### config.mk
export PLATFORM = ihp-sg13g2
export DESIGN_NAME = buffer_load_ctrl
export DESIGN_NICKNAME = d
export VERILOG_FILES = /design/src/rtl/buffer_load_ctrl.sv
export SDC_FILE = /design/constraint.sdc
export NUM_CORES = 1
export LEC_CHECK = 0
export ABC_AREA = 0
export BUFFER_PORTS_ARGS = -buffer_cell sg13g2_buf_2
export CAP_MARGIN = 25
export CORE_MARGIN = 25
export CORE_UTILIZATION = 47
export CTS_BUF_LIST = sg13g2_buf_4
export CTS_CLUSTER_DIAMETER = 50
export DETAILED_ROUTE_END_ITERATION = 7
export PLACE_DENSITY = 0.9
export SLEW_MARGIN = 20
export SYNTH_ARGS = -nofsm -noshare
export SYNTH_HDL_FRONTEND = slang
export SYNTH_SLANG_ARGS = --single-unit
### constraint.sdc
create_clock -name clk -period 1.4 [get_ports clk]
set_clock_uncertainty 0.2 [all_clocks]
set_input_delay 0.14 -clock clk [delete_from_list [all_inputs] [get_ports clk]]
set_output_delay 0.14 -clock clk [all_outputs]
set_load 0.005 [all_outputs]
### src/rtl/buffer_load_ctrl.sv
// -----------------------------------------------------------------------------
// buffer_load_ctrl
//
// Upstream feeder of the sequence buffer. Accepts query/database beats from the
// host over a valid/ready handshake, turns each accepted beat into a one-cycle
// buffer write (strobe + register index + registered beat data), and tracks
// when a complete query/database pair is resident until the alignment
// controller releases it.
//
// Optional feature (compile-time macro BUFF_LOAD_TIMEOUT_EN):
//   When defined, a stall counter aborts a LOAD that has gone TIMEOUT_CYCLES
//   consecutive cycles without an accepted beat, and pulses load_err.
//   When undefined, load_err is tied low and LOAD waits indefinitely.
//
// Ports:
//   clk               in   rising-edge clock
//   rst_n             in   synchronous active-low reset
//   start             in   one-cycle request to begin loading a new pair
//   release_seq       in   alignment controller done with resident pair
//   abort             in   cancel an in-progress load
//   in_valid          in   host beat valid
//   in_ready          out  block can accept a beat (LOAD and no abort)
//   query_in          in   query beat
//   database_in       in   database beat
//   wr_en_buff        out  buffer write strobe, one cycle per accepted beat
//   count             out  buffer register index of the current write
//   query_data_out    out  registered query beat (0 when not writing)
//   database_data_out out  registered database beat (0 when not writing)
//   load_done         out  pulse concurrent with the final write of a load
//   seq_ready         out  level, buffer holds a complete pair
//   busy              out  high while in LOAD
//   load_err          out  pulse on timeout abort
// -----------------------------------------------------------------------------
module buffer_load_ctrl #(
  parameter int NUM_BUFF_REGS  = 4,
  parameter int BUFF_CNT_W     = 2,
  parameter int INPUT_WIDTH    = 32,
  parameter int TIMEOUT_CYCLES = 255
) (
  input  logic                   clk,
  input  logic                   rst_n,
  input  logic                   start,
  input  logic                   release_seq,
  input  logic                   abort,
  input  logic                   in_valid,
  output logic                   in_ready,
  input  logic [INPUT_WIDTH-1:0] query_in,
  input  logic [INPUT_WIDTH-1:0] database_in,
  output logic                   wr_en_buff,
  output logic [BUFF_CNT_W-1:0]  count,
  output logic [INPUT_WIDTH-1:0] query_data_out,
  output logic [INPUT_WIDTH-1:0] database_data_out,
  output logic                   load_done,
  output logic                   seq_ready,
  output logic                   busy,
  output logic                   load_err
);

  // Reject parameter sets the index/terminal-count logic cannot represent.
  if (NUM_BUFF_REGS < 2 || TIMEOUT_CYCLES < 1 ||
      (1 << BUFF_CNT_W) < NUM_BUFF_REGS) begin : g_bad_cfg
    $error("buffer_load_ctrl: invalid parameter combination");
  end

  typedef enum logic [1:0] {
    ST_IDLE = 2'd0,
    ST_LOAD = 2'd1,
    ST_FULL = 2'd2
  } state_e;

  localparam logic [BUFF_CNT_W-1:0] LAST_IDX = BUFF_CNT_W'(NUM_BUFF_REGS - 1);
  localparam logic [BUFF_CNT_W-1:0] CNT_ONE  = BUFF_CNT_W'(1);

  state_e                 state_q,     state_d;
  logic [BUFF_CNT_W-1:0]  beat_cnt_q,  beat_cnt_d;
  logic                   wr_en_q,     wr_en_d;
  logic [BUFF_CNT_W-1:0]  count_q,     count_d;
  logic [INPUT_WIDTH-1:0] q_data_q,    q_data_d;
  logic [INPUT_WIDTH-1:0] db_data_q,   db_data_d;
  logic                   load_done_q, load_done_d;
  logic                   seq_ready_q, seq_ready_d;

  logic accept;
  logic timeout;

  // in_ready depends only on state and abort, so a combinational path from
  // in_valid back to in_ready can never form.
  assign in_ready = (state_q == ST_LOAD) && !abort;
  assign accept   = in_valid && in_ready;

`ifdef BUFF_LOAD_TIMEOUT_EN
  localparam int STALL_W = $clog2(TIMEOUT_CYCLES + 1);
  localparam logic [STALL_W-1:0] STALL_LAST = STALL_W'(TIMEOUT_CYCLES - 1);
  localparam logic [STALL_W-1:0] STALL_ONE  = STALL_W'(1);

  logic [STALL_W-1:0] stall_q, stall_d;
  logic               load_err_q;

  // The cycle whose idle edge would bring the counter to TIMEOUT_CYCLES is
  // the timeout cycle; an abort in the same cycle takes precedence.
  assign timeout = (state_q == ST_LOAD) && !abort && !accept &&
                   (stall_q == STALL_LAST);

  always_comb begin
    stall_d = '0;
    if (state_q == ST_LOAD && !accept && !timeout) begin
      stall_d = stall_q + STALL_ONE;
    end
  end

  always_ff @(posedge clk) begin
    if (!rst_n) begin
      stall_q    <= '0;
      load_err_q <= 1'b0;
    end else begin
      stall_q    <= stall_d;
      load_err_q <= timeout;
    end
  end

  assign load_err = load_err_q;
`else
  assign timeout  = 1'b0;
  assign load_err = 1'b0;
`endif

  // NOTE: every variable assigned in this block gets a default first, so no
  // path through the case leaves one unassigned and no latch is inferred.
  always_comb begin
    state_d     = state_q;
    beat_cnt_d  = beat_cnt_q;
    seq_ready_d = 1'b0;

    // Write-side outputs are pure functions of this cycle's accept; the data
    // and index are zeroed when no write is happening.
    wr_en_d     = accept;
    count_d     = accept ? beat_cnt_q  : '0;
    q_data_d    = accept ? query_in    : '0;
    db_data_d   = accept ? database_in : '0;
    load_done_d = accept && (beat_cnt_q == LAST_IDX);

    unique case (state_q)
      ST_IDLE: begin
        if (start) begin
          state_d    = ST_LOAD;
          beat_cnt_d = '0;
        end
      end

      ST_LOAD: begin
        if (abort || timeout) begin
          state_d    = ST_IDLE;
          beat_cnt_d = '0;
        end else if (accept) begin
          if (beat_cnt_q == LAST_IDX) begin
            // Leaving at the terminal count means the counter never wraps.
            state_d    = ST_FULL;
            beat_cnt_d = '0;
          end else begin
            beat_cnt_d = beat_cnt_q + CNT_ONE;
          end
        end
      end

      ST_FULL: begin
        // seq_ready trails load_done by one cycle, so the final write has
        // committed before the pair is advertised.
        if (release_seq) begin
          state_d = ST_IDLE;
        end else begin
          seq_ready_d = 1'b1;
        end
      end

      default: begin
        state_d    = ST_IDLE;
        beat_cnt_d = '0;
      end
    endcase
  end

  // NOTE: the reset is synchronous, so it lives inside the clocked branch
  // rather than in the sensitivity list; all state uses non-blocking
  // assignments so every flop samples pre-edge values.
  always_ff @(posedge clk) begin
    if (!rst_n) begin
      state_q     <= ST_IDLE;
      beat_cnt_q  <= '0;
      wr_en_q     <= 1'b0;
      count_q     <= '0;
      q_data_q    <= '0;
      db_data_q   <= '0;
      load_done_q <= 1'b0;
      seq_ready_q <= 1'b0;
    end else begin
      state_q     <= state_d;
      beat_cnt_q  <= beat_cnt_d;
      wr_en_q     <= wr_en_d;
      count_q     <= count_d;
      q_data_q    <= q_data_d;
      db_data_q   <= db_data_d;
      load_done_q <= load_done_d;
      seq_ready_q <= seq_ready_d;
    end
  end

  assign wr_en_buff        = wr_en_q;
  assign count             = count_q;
  assign query_data_out    = q_data_q;
  assign database_data_out = db_data_q;
  assign load_done         = load_done_q;
  assign seq_ready         = seq_ready_q;
  assign busy              = (state_q == ST_LOAD);

endmodule

# Word level (Yosys, flattened, before mapping)
# Cells that the tools add are included.
[classes]
addsub = 1
n_eq_ne = 7
muxes = 12
bitwise = 1
n_reduce_logical = 9
[op_table]
columns = ["cell", "n"]
rows = [
  ["2-bit two-way mux", 9],
  ["2-bit one-hot mux with 3 select lines", 2],
  ["3-bit by 2-bit != test with 1-bit output, second input constant", 2],
  ["2-bit equality test, second input constant", 2],
  ["2-bit != test, second input constant", 2],
  ["2-bit AND reduction", 2],
  ["4-bit AND reduction", 1],
  ["1-bit logical AND", 3],
  ["3-bit AND reduction", 1],
  ["2-bit by 1-bit adder with 2-bit output, second input constant", 1],
  ["2-bit by 1-bit equality test with 1-bit output, second input constant", 1],
  ["2-bit logical NOT", 1],
  ["1-bit logical NOT", 1],
  ["1-bit two-way mux", 1],
  ["1-bit inverter", 1],
]
[totals]
out_inout_bits = 72
ff_bits = 73
wordCells = 38
in_bits = 70

# Longest topological paths before layout
# Gate-level depths: netlist of run 1.
[logic_depth]
ltp_word = 6
ltp_mapped = 6
ltp_nobuf = 3

# Worst setup path before layout of run 1
# Ideal clock, no wire load.
[synth_path]
path_type = "register to register"
start = "reg state_q[0]"
end = "reg db_data_q[10] (netlist: database_data_out[10])"
path_stages_with_launch = 7
t_required_ns = 1.084
slack_ns = 0.248
arrival_time_ns = 0.836
setup_time_ns = 0.116
path_buffers = 3
path_cell_list = "dfrbpq_1 > nor2b_2 > and4_1 > buf_8 > buf_16 > buf_16 > and2_1"
[synth_between]
elab_chain_cells = 4
[synth_lines]
columns = ["item", "line", "text"]
rows = [
  ["start: declaration", "74", "state_e state_q, state_d;"],
  ["start signal: assignment", "196", "state_q <= state_d;"],
  ["2-bit by 1-bit equality test with 1-bit output", "-", ""],
  ["named net busy", "55", "output logic busy,"],
  ["1-bit logical AND", "88", "assign in_ready = (state_q == ST_LOAD) && !abort;"],
  ["1-bit logical AND", "89", "assign accept = in_valid && in_ready;"],
  ["2-bit AND reduction (no line)", "-", ""],
  ["end signal: assignment", "201", "db_data_q <= db_data_d;"],
  ["end: declaration", "79", "logic [INPUT_WIDTH-1:0] db_data_q, db_data_d;"],
]
# The timed path passes the listed nets, and every way through them passes these cells.
# A chain may end at the register's enable or synchronous reset.

# Worst setup path in the final report of run 1
[layout_path]
start = "in abort"
end = "reg db_data_q[1] (netlist: database_data_out[1])"
[layout_between]
elab_chain_cells = 4
[layout_lines]
columns = ["item", "line", "text"]
rows = [
  ["start: declaration", "44", "input logic abort,"],
  ["1-bit logical NOT", "88", ""],
  ["1-bit logical AND", "88", ""],
  ["1-bit logical AND", "89", ""],
  ["2-bit AND reduction (no line)", "-", ""],
]
# Every way passes these cells.

==> run_results.csv, run 1 <==
group,metric,value,unit
run_status,status,"complete, but fails checks",
run_status,violations,"fanout limit",
global_route,track_usage,0.0847,
power,power_frac_comb,0.068,
global_route,grt_max_degree,17,
critical_path,worstPathMaxFanout,7,
drt,wl_metal3,5410,microns
sta,finalSetupTns,0,ns
drt,drt_first_pass_iters,4,
yosys,synth_area,0.00472,sq mm
placed_design,gp_congestion,0.596,
yosys,yosysTopAreaCell,"dfrbpq_1",
finish,antennaDiodeCount,0,
yosys,netlist.area_leader.share,0.758,
min_path,min_from,"beat_cnt_q[1]",
placed_design,numPortBuffers,140,
placed_design,hpwl,9150,microns
finish,multiInputGateArea,847,sq um
sta,fin_crit_sh,0.957,
power,p_leak,0.195,uW
finish,fin_util,0.802,
drt,detail-route-antenna-nets,0,
power,clkPwrFrac,0.228,
power,sw_frac_of_total,0.141,
min_path,hold_path_depth,1,
sta,drv_fanout,1,
critical_path,cp.arrival,1.30,ns
sta,slew_viol_final,0,
global_route,grt_pass1_wl,19300,microns
yosys,synth-seq-area-share,0.758,
critical_path,start_kind,"input pin",
yosys,ys_types,24,
sta,worst_pin_slew,0.144,ns
finish,fillers,350,
die,die-width,150,microns
finish,num-nets-final,554,
drt,metal4_length,327,microns
power,p_int,3480,uW
power,power_per_cell_area,517,mW/mm^2
power,p_seq_frac,0.703,
clock_tree,cts_buffer_depth,2,
die,start_util,0.483,
run,cap_violations,0,
finish,drive_above_1_share,0.337,
sta,relSlewSlack,0.943,
die,placementRows,26,
critical_path,reg2reg_slack,0.10,ns
yosys,syn_area_per_cell,26.5,sq um
global_route,grt_pass1_vias,2353,
finish,area_growth,65.9,%
yosys,ys.flop_type,"dfrbpq_1",
sta,max_freq,0.746,GHz
critical_path,rr_endpoint,"beat_cnt_q[0]",
critical_path,critical_path.startpoint,"abort",
die,tap_cells,0,
clock_tree,numCtsBuffers,17,
clock_tree,cts-root-buf,"buf_4",
yosys,synth_area_leaders,"dfrbpq_1, and2_1, buf_16",
critical_path,ff2ff_path_depth,5,
global_route,antenna_found_initial,0,
sta,min_period,1.34,ns
die,dieArea,0.0226,sq mm
sta,report.final.hold_viol_count,0,
die,die_h,150,microns
drt,vias,2215,
drt,wl_per_cell,28.1,microns
critical_path,cp-end-kind,"flop",
min_path,holdPathEnd,"count[1]",
yosys,ys_seq_elements,73,
finish,final-seq-area,0.00358,sq mm
drt,drt_wl_total,13700,microns
power,power_switching,569,uW
drt,drtIter0Drc,135,
global_route,grt_overflow,0,
drt,drcViolationCount,0,
power,peakVddDrop,7040,uV
sta,setup_viol,0,
clock_tree,clk_pin_slew,0.04,ns
min_path,hold_path.class,"flop to flop",
clock_tree,cts.sinks,73,
yosys,yosys_warnings,1,
clock_tree,cts_tree,"built",
critical_path,setup.worst_path.class,"input pin to flop",
critical_path,worst_r2r_startpoint,"state_q[0]",
clock_tree,clock_latency,0.28,ns
drt,drt-vias-per-instance,4.53,
yosys,syn_inst,178,
die,core,0.00977,sq mm
drt,wl_metal2,8010,microns
clock_tree,htreeDepth,4,
critical_path,worstPathRequired,1.36,ns
die,num_io_pins,142,
sta,rsz0062_at_grt,"false",
[worst max path at each step]
stage / endpoint / slack (ns)
floorplan: database_data_out[10] / 0.25
global placement: database_data_out[26] / 0.21
detailed placement: database_data_out[2] / 0.15
CTS: query_data_out[0] / 0.06
global route: database_data_out[26] / 0.01
finish: database_data_out[1] / 0.06
[cells in the mapped netlist (all sizes together), types with 2 or more instances]
| cell type | n |
|---|---|
| buf | 9 |
| dfrbpq | 73 |
| nor2b | 3 |
| nand3 | 2 |
| inv | 4 |
| nor2 | 2 |
| a21oi | 2 |
| nand4 | 2 |
| and2 | 68 |
| a22oi | 2 |
[routing by layer]
layer   part of all wire  global-route usage
Metal2              0.58               0.229
Metal3              0.39               0.119
Metal4             0.024             0.00375
Metal5          0.000073                   0
[per-stage QoR]
| step | area (sq um) | worst slack (ns) | hold WS (ns) | instances | power (uW) |
|---|---|---|---|---|---|
| after global routing | 7830 | 0.0118 | 0.154 | 489 | 4170 |
| after floorplan | 5240 | 0.248 | 0.0265 | 250 | 2940 |
| after CTS | 7830 | 0.0649 | 0.125 | 489 | 4040 |
| after detailed placement | 6380 | 0.148 | 0.0909 | 394 | 3020 |
| after global placement | 6380 | 0.209 | 0.0899 | 394 | 3010 |
| final | 7830 | 0.0596 | 0.122 | 489 | 4050 |
[layout make-up]
type | instances | share of cell area
sequential | 73 | 0.457
clock buffer | 17 | 0.0315
timing repair buffer | 224 | 0.327
clock inverter | 7 | 0.00487
tie | 74 | 0.0686
multi-input combinational | 90 | 0.108
inverter | 4 | 0.00278
[sequential cells by signal, summed over array words and instances, names as in the netlist]
register,count
wr_en_buff,1
database_data_out,32
beat_cnt_q,2
state_q,2
seq_ready,1
query_data_out,32
count,2
load_done,1
[power groups by stage]
stage	registers, uW	logic, uW	clock network [uW]
floorplan	2880	54.8	0
global route	2840	296	1030
finish	2850	275	924
detailed placement	2880	136	0
global placement	2880	133	0
CTS	2850	259	940
[what timing repair did]
item / CTS / global route
resized for setup: 0 / 2
setup buffers: 0 / 0
hold endpoints to repair: 69 / 0
hold buffers: 71 / 0
endpoints found under the setup margin: 0 / 11
[cell usage in the layout (no fill, tap or decap)]
master / instances
nand2_1: 1
nor2b_2: 1
nor2b_1: 2
o21ai_1: 1
tielo: 1
a21oi_1: 2
nand3_1: 2
nand4_1: 2
buf_4: 17
or4_1: 1
buf_8: 2
a221oi_1: 1
a22oi_1: 2
dlygate4sd3_1: 71
buf_1: 7
tiehi: 73
and2_1: 68
nor3_1: 1
dfrbpq_1: 73
buf_2: 144
inv_1: 11
and4_2: 1
nand2b_1: 1
and3_1: 1
nand3b_1: 1
nor2_1: 2
[critical path, stage by stage]
cell	delay (ns)
dlygate4sd3_1	0.36
buf_2	0.10
inv_1	0.09
and4_2	0.25
buf_8	0.10
buf_1	0.13
and2_1	0.13
[cell families (layout without fill, tap and decap cells)]
kind of cell | Yosys count | in the layout | share of synthesized area
other cells | 2 | 74 | 0.00308
simple gates | 84 | 84 | 0.166
buf+inv | 13 | 252 | 0.0600
flops | 73 | 73 | 0.758
compound gates | 6 | 6 | 0.0134
Power figures use the tool's default switching activity.
==> run 2, diff against run 1 <==
--- a/config.mk
+++ b/config.mk
@@ -9,11 +9,11 @@
 export BUFFER_PORTS_ARGS = -buffer_cell sg13g2_buf_2
 export CAP_MARGIN = 25
 export CORE_MARGIN = 25
-export CORE_UTILIZATION = 47
+export CORE_UTILIZATION = 43
 export CTS_BUF_LIST = sg13g2_buf_4
 export CTS_CLUSTER_DIAMETER = 50
 export DETAILED_ROUTE_END_ITERATION = 7
-export PLACE_DENSITY = 0.9
+export PLACE_DENSITY = 0.87
 export SLEW_MARGIN = 20
 export SYNTH_ARGS = -nofsm -noshare
 export SYNTH_HDL_FRONTEND = slang
==> constraint.sdc (replaced) <==
create_clock -name clk -period 1.2 [get_ports clk]
set_clock_uncertainty 0.2 [all_clocks]
set_input_delay 0.24 -clock clk [delete_from_list [all_inputs] [get_ports clk]]
set_output_delay 0.24 -clock clk [all_outputs]
set_load 0.005 [all_outputs]
==> run_results.csv, run 2 (synthesized netlist as in run 1, its figures left out) <==
group,metric,value,unit
clock_tree,clk_pin_slew,0.04,ns
sta,layout_setup_ws,-0.102,ns
sta,setup_viol,42,
run_status,status,"complete, but fails checks",
power,p_seq_frac,0.700,
critical_path,worst_r2r_startpoint,"state_q[0]",
die,start_util,0.444,
drt,drcViolationCount,0,
sta,hold_ws,0.0464,ns
global_route,grt_pass1_vias,2329,
power,sw_frac_of_total,0.143,
finish,layout_common_cells,"buf_2, dfrbpq_1, tiehi",
sta,min_period,1.30,ns
critical_path,rr_endpoint,"query_data_out[17]",
placed_design,numPortBuffers,140,
power,clkPwrFrac,0.231,
critical_path,worstPathMaxFanout,3,
finish,antennaDiodeCount,0,
power,p_leak,0.246,uW
global_route,antenna_found_initial,0,
critical_path,worstPathRequired,0.76,ns
sta,report.final.hold_viol_count,0,
run_status,violations,"fanout limit, setup timing",
critical_path,ff2ff_path_depth,6,
global_route,grt_pass1_wl,18800,microns
die,die_h,155,microns
die,tap_cells,0,
die,num_io_pins,142,
critical_path,setup.worst_path.class,"flop to output pin",
sta,worst_pin_slew,0.128,ns
sta,slew_viol_final,0,
die,die-width,155,microns
clock_tree,numCtsBuffers,17,
min_path,holdPathEnd,"beat_cnt_q[0]",
global_route,track_usage,0.0759,
min_path,hold_path.class,"input pin to flop",
sta,fin_crit_sh,1.09,
die,core,0.0106,sq mm
clock_tree,cts.sinks,73,
drt,wl_per_cell,26.7,microns
clock_tree,htreeDepth,4,
global_route,grt_max_degree,17,
sta,drv_fanout,1,
critical_path,start_kind,"flop",
power,power_switching,679,uW
power,power_frac_comb,0.069,
clock_tree,cts-root-buf,"buf_4",
die,dieArea,0.0240,sq mm
sta,max_freq,0.768,GHz
drt,vias,2214,
drt,drt_wl_total,13200,microns
finish,layout_commonest_cell,"buf_2",
min_path,min_from,"in_valid",
placed_design,hpwl,9050,microns
run,cap_violations,0,
sta,rsz0062_at_grt,"true",
finish,fin_util,0.744,
power,peakVddDrop,6330,uV
global_route,grt_overflow,0,
clock_tree,clock_latency,0.29,ns
critical_path,cp.arrival,0.86,ns
sta,relSlewSlack,0.949,
placed_design,gp_congestion,0.588,
critical_path,reg2reg_slack,-0.04,ns
clock_tree,cts_buffer_depth,2,
die,placementRows,27,
critical_path,critical_path.startpoint,"state_q[0]",
finish,num-nets-final,562,
critical_path,cp-end-kind,"output pin",
drt,detail-route-antenna-nets,0,
drt,drtIter0Drc,97,
finish,fillers,412,
drt,drt-vias-per-instance,4.45,
drt,drt_first_pass_iters,4,
finish,area_growth,67.7,%
power,power_per_cell_area,599,mW/mm^2
min_path,hold_path_depth,4,
power,p_int,4060,uW
finish,drive_above_1_share,0.342,
clock_tree,cts_tree,"built",
==> run 2: cell count changes in the layout (fill, tap and decap cells not counted) <==
cell	change
dlygate4sd3_1	-4
buf_2	-1
buf_4	+4
buf_8	+2
buf_1	+7
==> run 2: worst max path at each step <==
stage                                  endpoint  cells after the start
after floorplan           database_data_out[10]                      6
after global placement        query_data_out[2]                      6
after detailed placement      query_data_out[1]                      6
after CTS                              in_ready                      4
after global routing                   in_ready                      4
final                                  in_ready                      4
==> run 2: critical path: stages, from the launching register on <==
cell	delay, ns
dfrbpq_1	0.19
nor2b_2	0.13
buf_8	0.09
and2_1	0.09
buf_2	0.08
==> run 2: stage by stage <==
stage / cell area, sq um / instances / power, uW / TNS (ns) / setup slack, ns
finish: 7910 / 497 / 4740 / -0.999 / -0.102
global route: 7910 / 497 / 4890 / -4.56 / -0.165
CTS: 7850 / 493 / 4740 / -0.434 / -0.0855
detailed placement: 6410 / 399 / 3520 / -0.968 / -0.0677
global placement: 6410 / 399 / 3520 / -0.379 / -0.0263
floorplan: 5240 / 250 / 3430 / 0 / 0.0481
==> run 2: timing repair <==
action / CTS / global route
pin swaps: 0 / 1
resized for setup: 5 / 9
endpoints found under the hold margin: 69 / 0
setup buffers: 3 / 4
endpoints found under the setup margin: 20 / 61
hold buffers: 67 / 0
==> run 2: layout make-up <==
| type | count | area [sq um] | area share |
|---|---|---|---|
| timing repair buffer | 232 | 2650 | 0.334 |
| sequential | 73 | 3580 | 0.452 |
| inverter | 4 | 21.8 | 0.00275 |
| tie | 74 | 537 | 0.0679 |
| clock buffer | 17 | 247 | 0.0312 |
| multi-input combinational | 90 | 847 | 0.107 |
| clock inverter | 7 | 38.1 | 0.00482 |
==> run 2: metal layers <==
metal	share of wire	GRT usage	up-vias	wire length [microns]
Metal2	0.58	0.208	968	7690
Metal5	0.00015	0	-	2
Metal1	-	-	1179	-
Metal3	0.39	0.107	65	5210
Metal4	0.026	0.000953	2	342
==> run 2: power by group through the flow <==
| stage | logic, uW | registers [uW] | clock network, uW |
|---|---|---|---|
| final | 326 | 3320 | 1100 |
| after global placement | 155 | 3360 | 0 |
| after floorplan | 63.9 | 3360 | 0 |
| after global routing | 351 | 3320 | 1230 |
| after detailed placement | 161 | 3360 | 0 |
| after CTS | 304 | 3320 | 1110 |
==> run 3, diff against run 2 <==
--- a/config.mk
+++ b/config.mk
@@ -13,6 +13,7 @@
 export CTS_BUF_LIST = sg13g2_buf_4
 export CTS_CLUSTER_DIAMETER = 50
 export DETAILED_ROUTE_END_ITERATION = 7
+export MAX_ROUTING_LAYER = Metal4
 export PLACE_DENSITY = 0.87
 export SLEW_MARGIN = 20
 export SYNTH_ARGS = -nofsm -noshare
==> run_results.csv, run 3 (synthesized netlist as in run 1, its figures left out) <==
group,metric,value,unit
clock_tree,htreeDepth,4,
placed_design,dp_cells,399,
finish,antennaDiodeCount,0,
sta,fin_crit_sh,1.09,
finish,num-nets-final,562,
clock_tree,cts-root-buf,"buf_4",
drt,drt_first_pass_iters,4,
sta,finalSetupTns,-0.839,ns
die,die_h,155,microns
clock_tree,cts.sinks,73,
finish,fillers,412,
global_route,track_usage,0.105,
global_route,grt_max_degree,17,
finish,final_cells,497,
global_route,antenna_found_initial,0,
power,power_per_cell_area,600,mW/mm^2
clock_tree,clock_latency,0.28,ns
finish,drive_above_1_share,0.342,
placed_design,hpwl,9050,microns
critical_path,ff2ff_path_depth,6,
placed_design,place_ws,-0.0677,ns
drt,metal4_length,209,microns
drt,wl_per_cell,26.6,microns
drt,drtIter0Drc,123,
die,placementRows,27,
global_route,grt_overflow,0,
critical_path,start_kind,"flop",
sta,worst_pin_slew,0.126,ns
finish,layout_common_cells,"buf_2, dfrbpq_1, tiehi",
sta,max_freq,0.765,GHz
sta,rsz0062_at_grt,"true",
finish,layout_commonest_cell,"buf_2",
drt,vias,2185,
die,core,0.0106,sq mm
power,p_leak,0.246,uW
sta,layout_setup_ws,-0.107,ns
drt,drt_wl_total,13200,microns
critical_path,worstPathMaxFanout,3,
critical_path,setup.worst_path.class,"flop to output pin",
placed_design,place_area,0.00641,sq mm
clock_tree,cts_buffer_depth,2,
drt,detail-route-antenna-nets,0,
finish,design_area,0.00791,sq mm
die,dieArea,0.0240,sq mm
clock_tree,clk_pin_slew,0.04,ns
placed_design,numPortBuffers,140,
critical_path,cp-end-kind,"output pin",
drt,drt-vias-per-instance,4.40,
clock_tree,numCtsBuffers,17,
sta,relSlewSlack,0.950,
die,num_io_pins,142,
die,tap_cells,0,
critical_path,reg2reg_slack,-0.04,ns
drt,wl_metal3,5180,microns
critical_path,slowest_stage,"dfrbpq_1",
min_path,hold_path.class,"input pin to flop",
run_status,violations,"fanout limit, setup timing",
critical_path,max_stage_delay,0.19,ns
sta,min_period,1.31,ns
power,total_power,4750,uW
die,die-width,155,microns
clock_tree,cts_tree,"built",
finish,area_growth,67.7,%
sta,slew_viol_final,0,
critical_path,cp.arrival,0.87,ns
sta,setup_viol,41,
die,start_util,0.444,
min_path,hold_path_depth,4,
sta,drv_fanout,1,
run,cap_violations,0,
sta,report.final.hold_viol_count,0,
power,peakVddDrop,6330,uV
drt,wl_metal2,7850,microns
run_status,status,"complete, but fails checks",
critical_path,path_cells,"nor2b_2 > buf_8 > and2_1 > buf_2",
placed_design,gp_congestion,0.738,
global_route,grt_pass1_vias,2349,
global_route,grt_pass1_wl,18900,microns
drt,drcViolationCount,0,
critical_path,worstPathRequired,0.76,ns
run 3: power by group:
group	switching, uW	internal, uW
clock network	566	533
registers	5.54	3310
logic	111	216
run 3: stage by stage:
| step | hold slack, ns | utilization |
|---|---|---|
| CTS | 0.0214 | 0.738 |
| detailed placement | 0.129 | 0.603 |
| floorplan | 0.0844 | - |
| global route | 0.0141 | 0.744 |
| finish | 0.0496 | 0.744 |
| global placement | 0.116 | 0.603 |
run 3: repair_timing:
item / in CTS / in global routing
gates resized for setup: 5 / 9
setup buffers: 3 / 4
endpoints found under the setup margin: 20 / 61
pin swaps: 0 / 1
hold endpoints to repair: 69 / 0
gates cloned: 0 / 0
hold buffers: 67 / 0
run 3: layout make-up:
cell class | instances | area (sq um) | share of cell area
flip-flops and latches | 73 | 3580 | 0.452
repair buffers | 232 | 2650 | 0.334
multi-input cells | 90 | 847 | 0.107
tie cells | 74 | 537 | 0.0679
clock buffers | 17 | 247 | 0.0312
clock inverters | 7 | 38.1 | 0.00482
inverters | 4 | 21.8 | 0.00275
run 3: final timing paths:
path	end	startpoint
setup reg to reg	query_data_out[17]	state_q[0]
hold / removal	beat_cnt_q[0]	in_valid
hold reg to reg	count[0]	beat_cnt_q[0]
setup / recovery	in_ready	state_q[0]
run 3: metal layers:
layer / GRT usage / up-vias / part of all wire
Metal4: 0.000572 / 0 / 0.016
Metal2: 0.209 / 953 / 0.59
Metal5: - / - / 0
Metal3: 0.106 / 53 / 0.39
Metal1: - / 1179 / -
run 3: critical path: cells and delay by family, from the launching register on:
kind	cells	cell delay (ns)
simple gates	2	0.22
flops	1	0.19
buf+inv	2	0.17
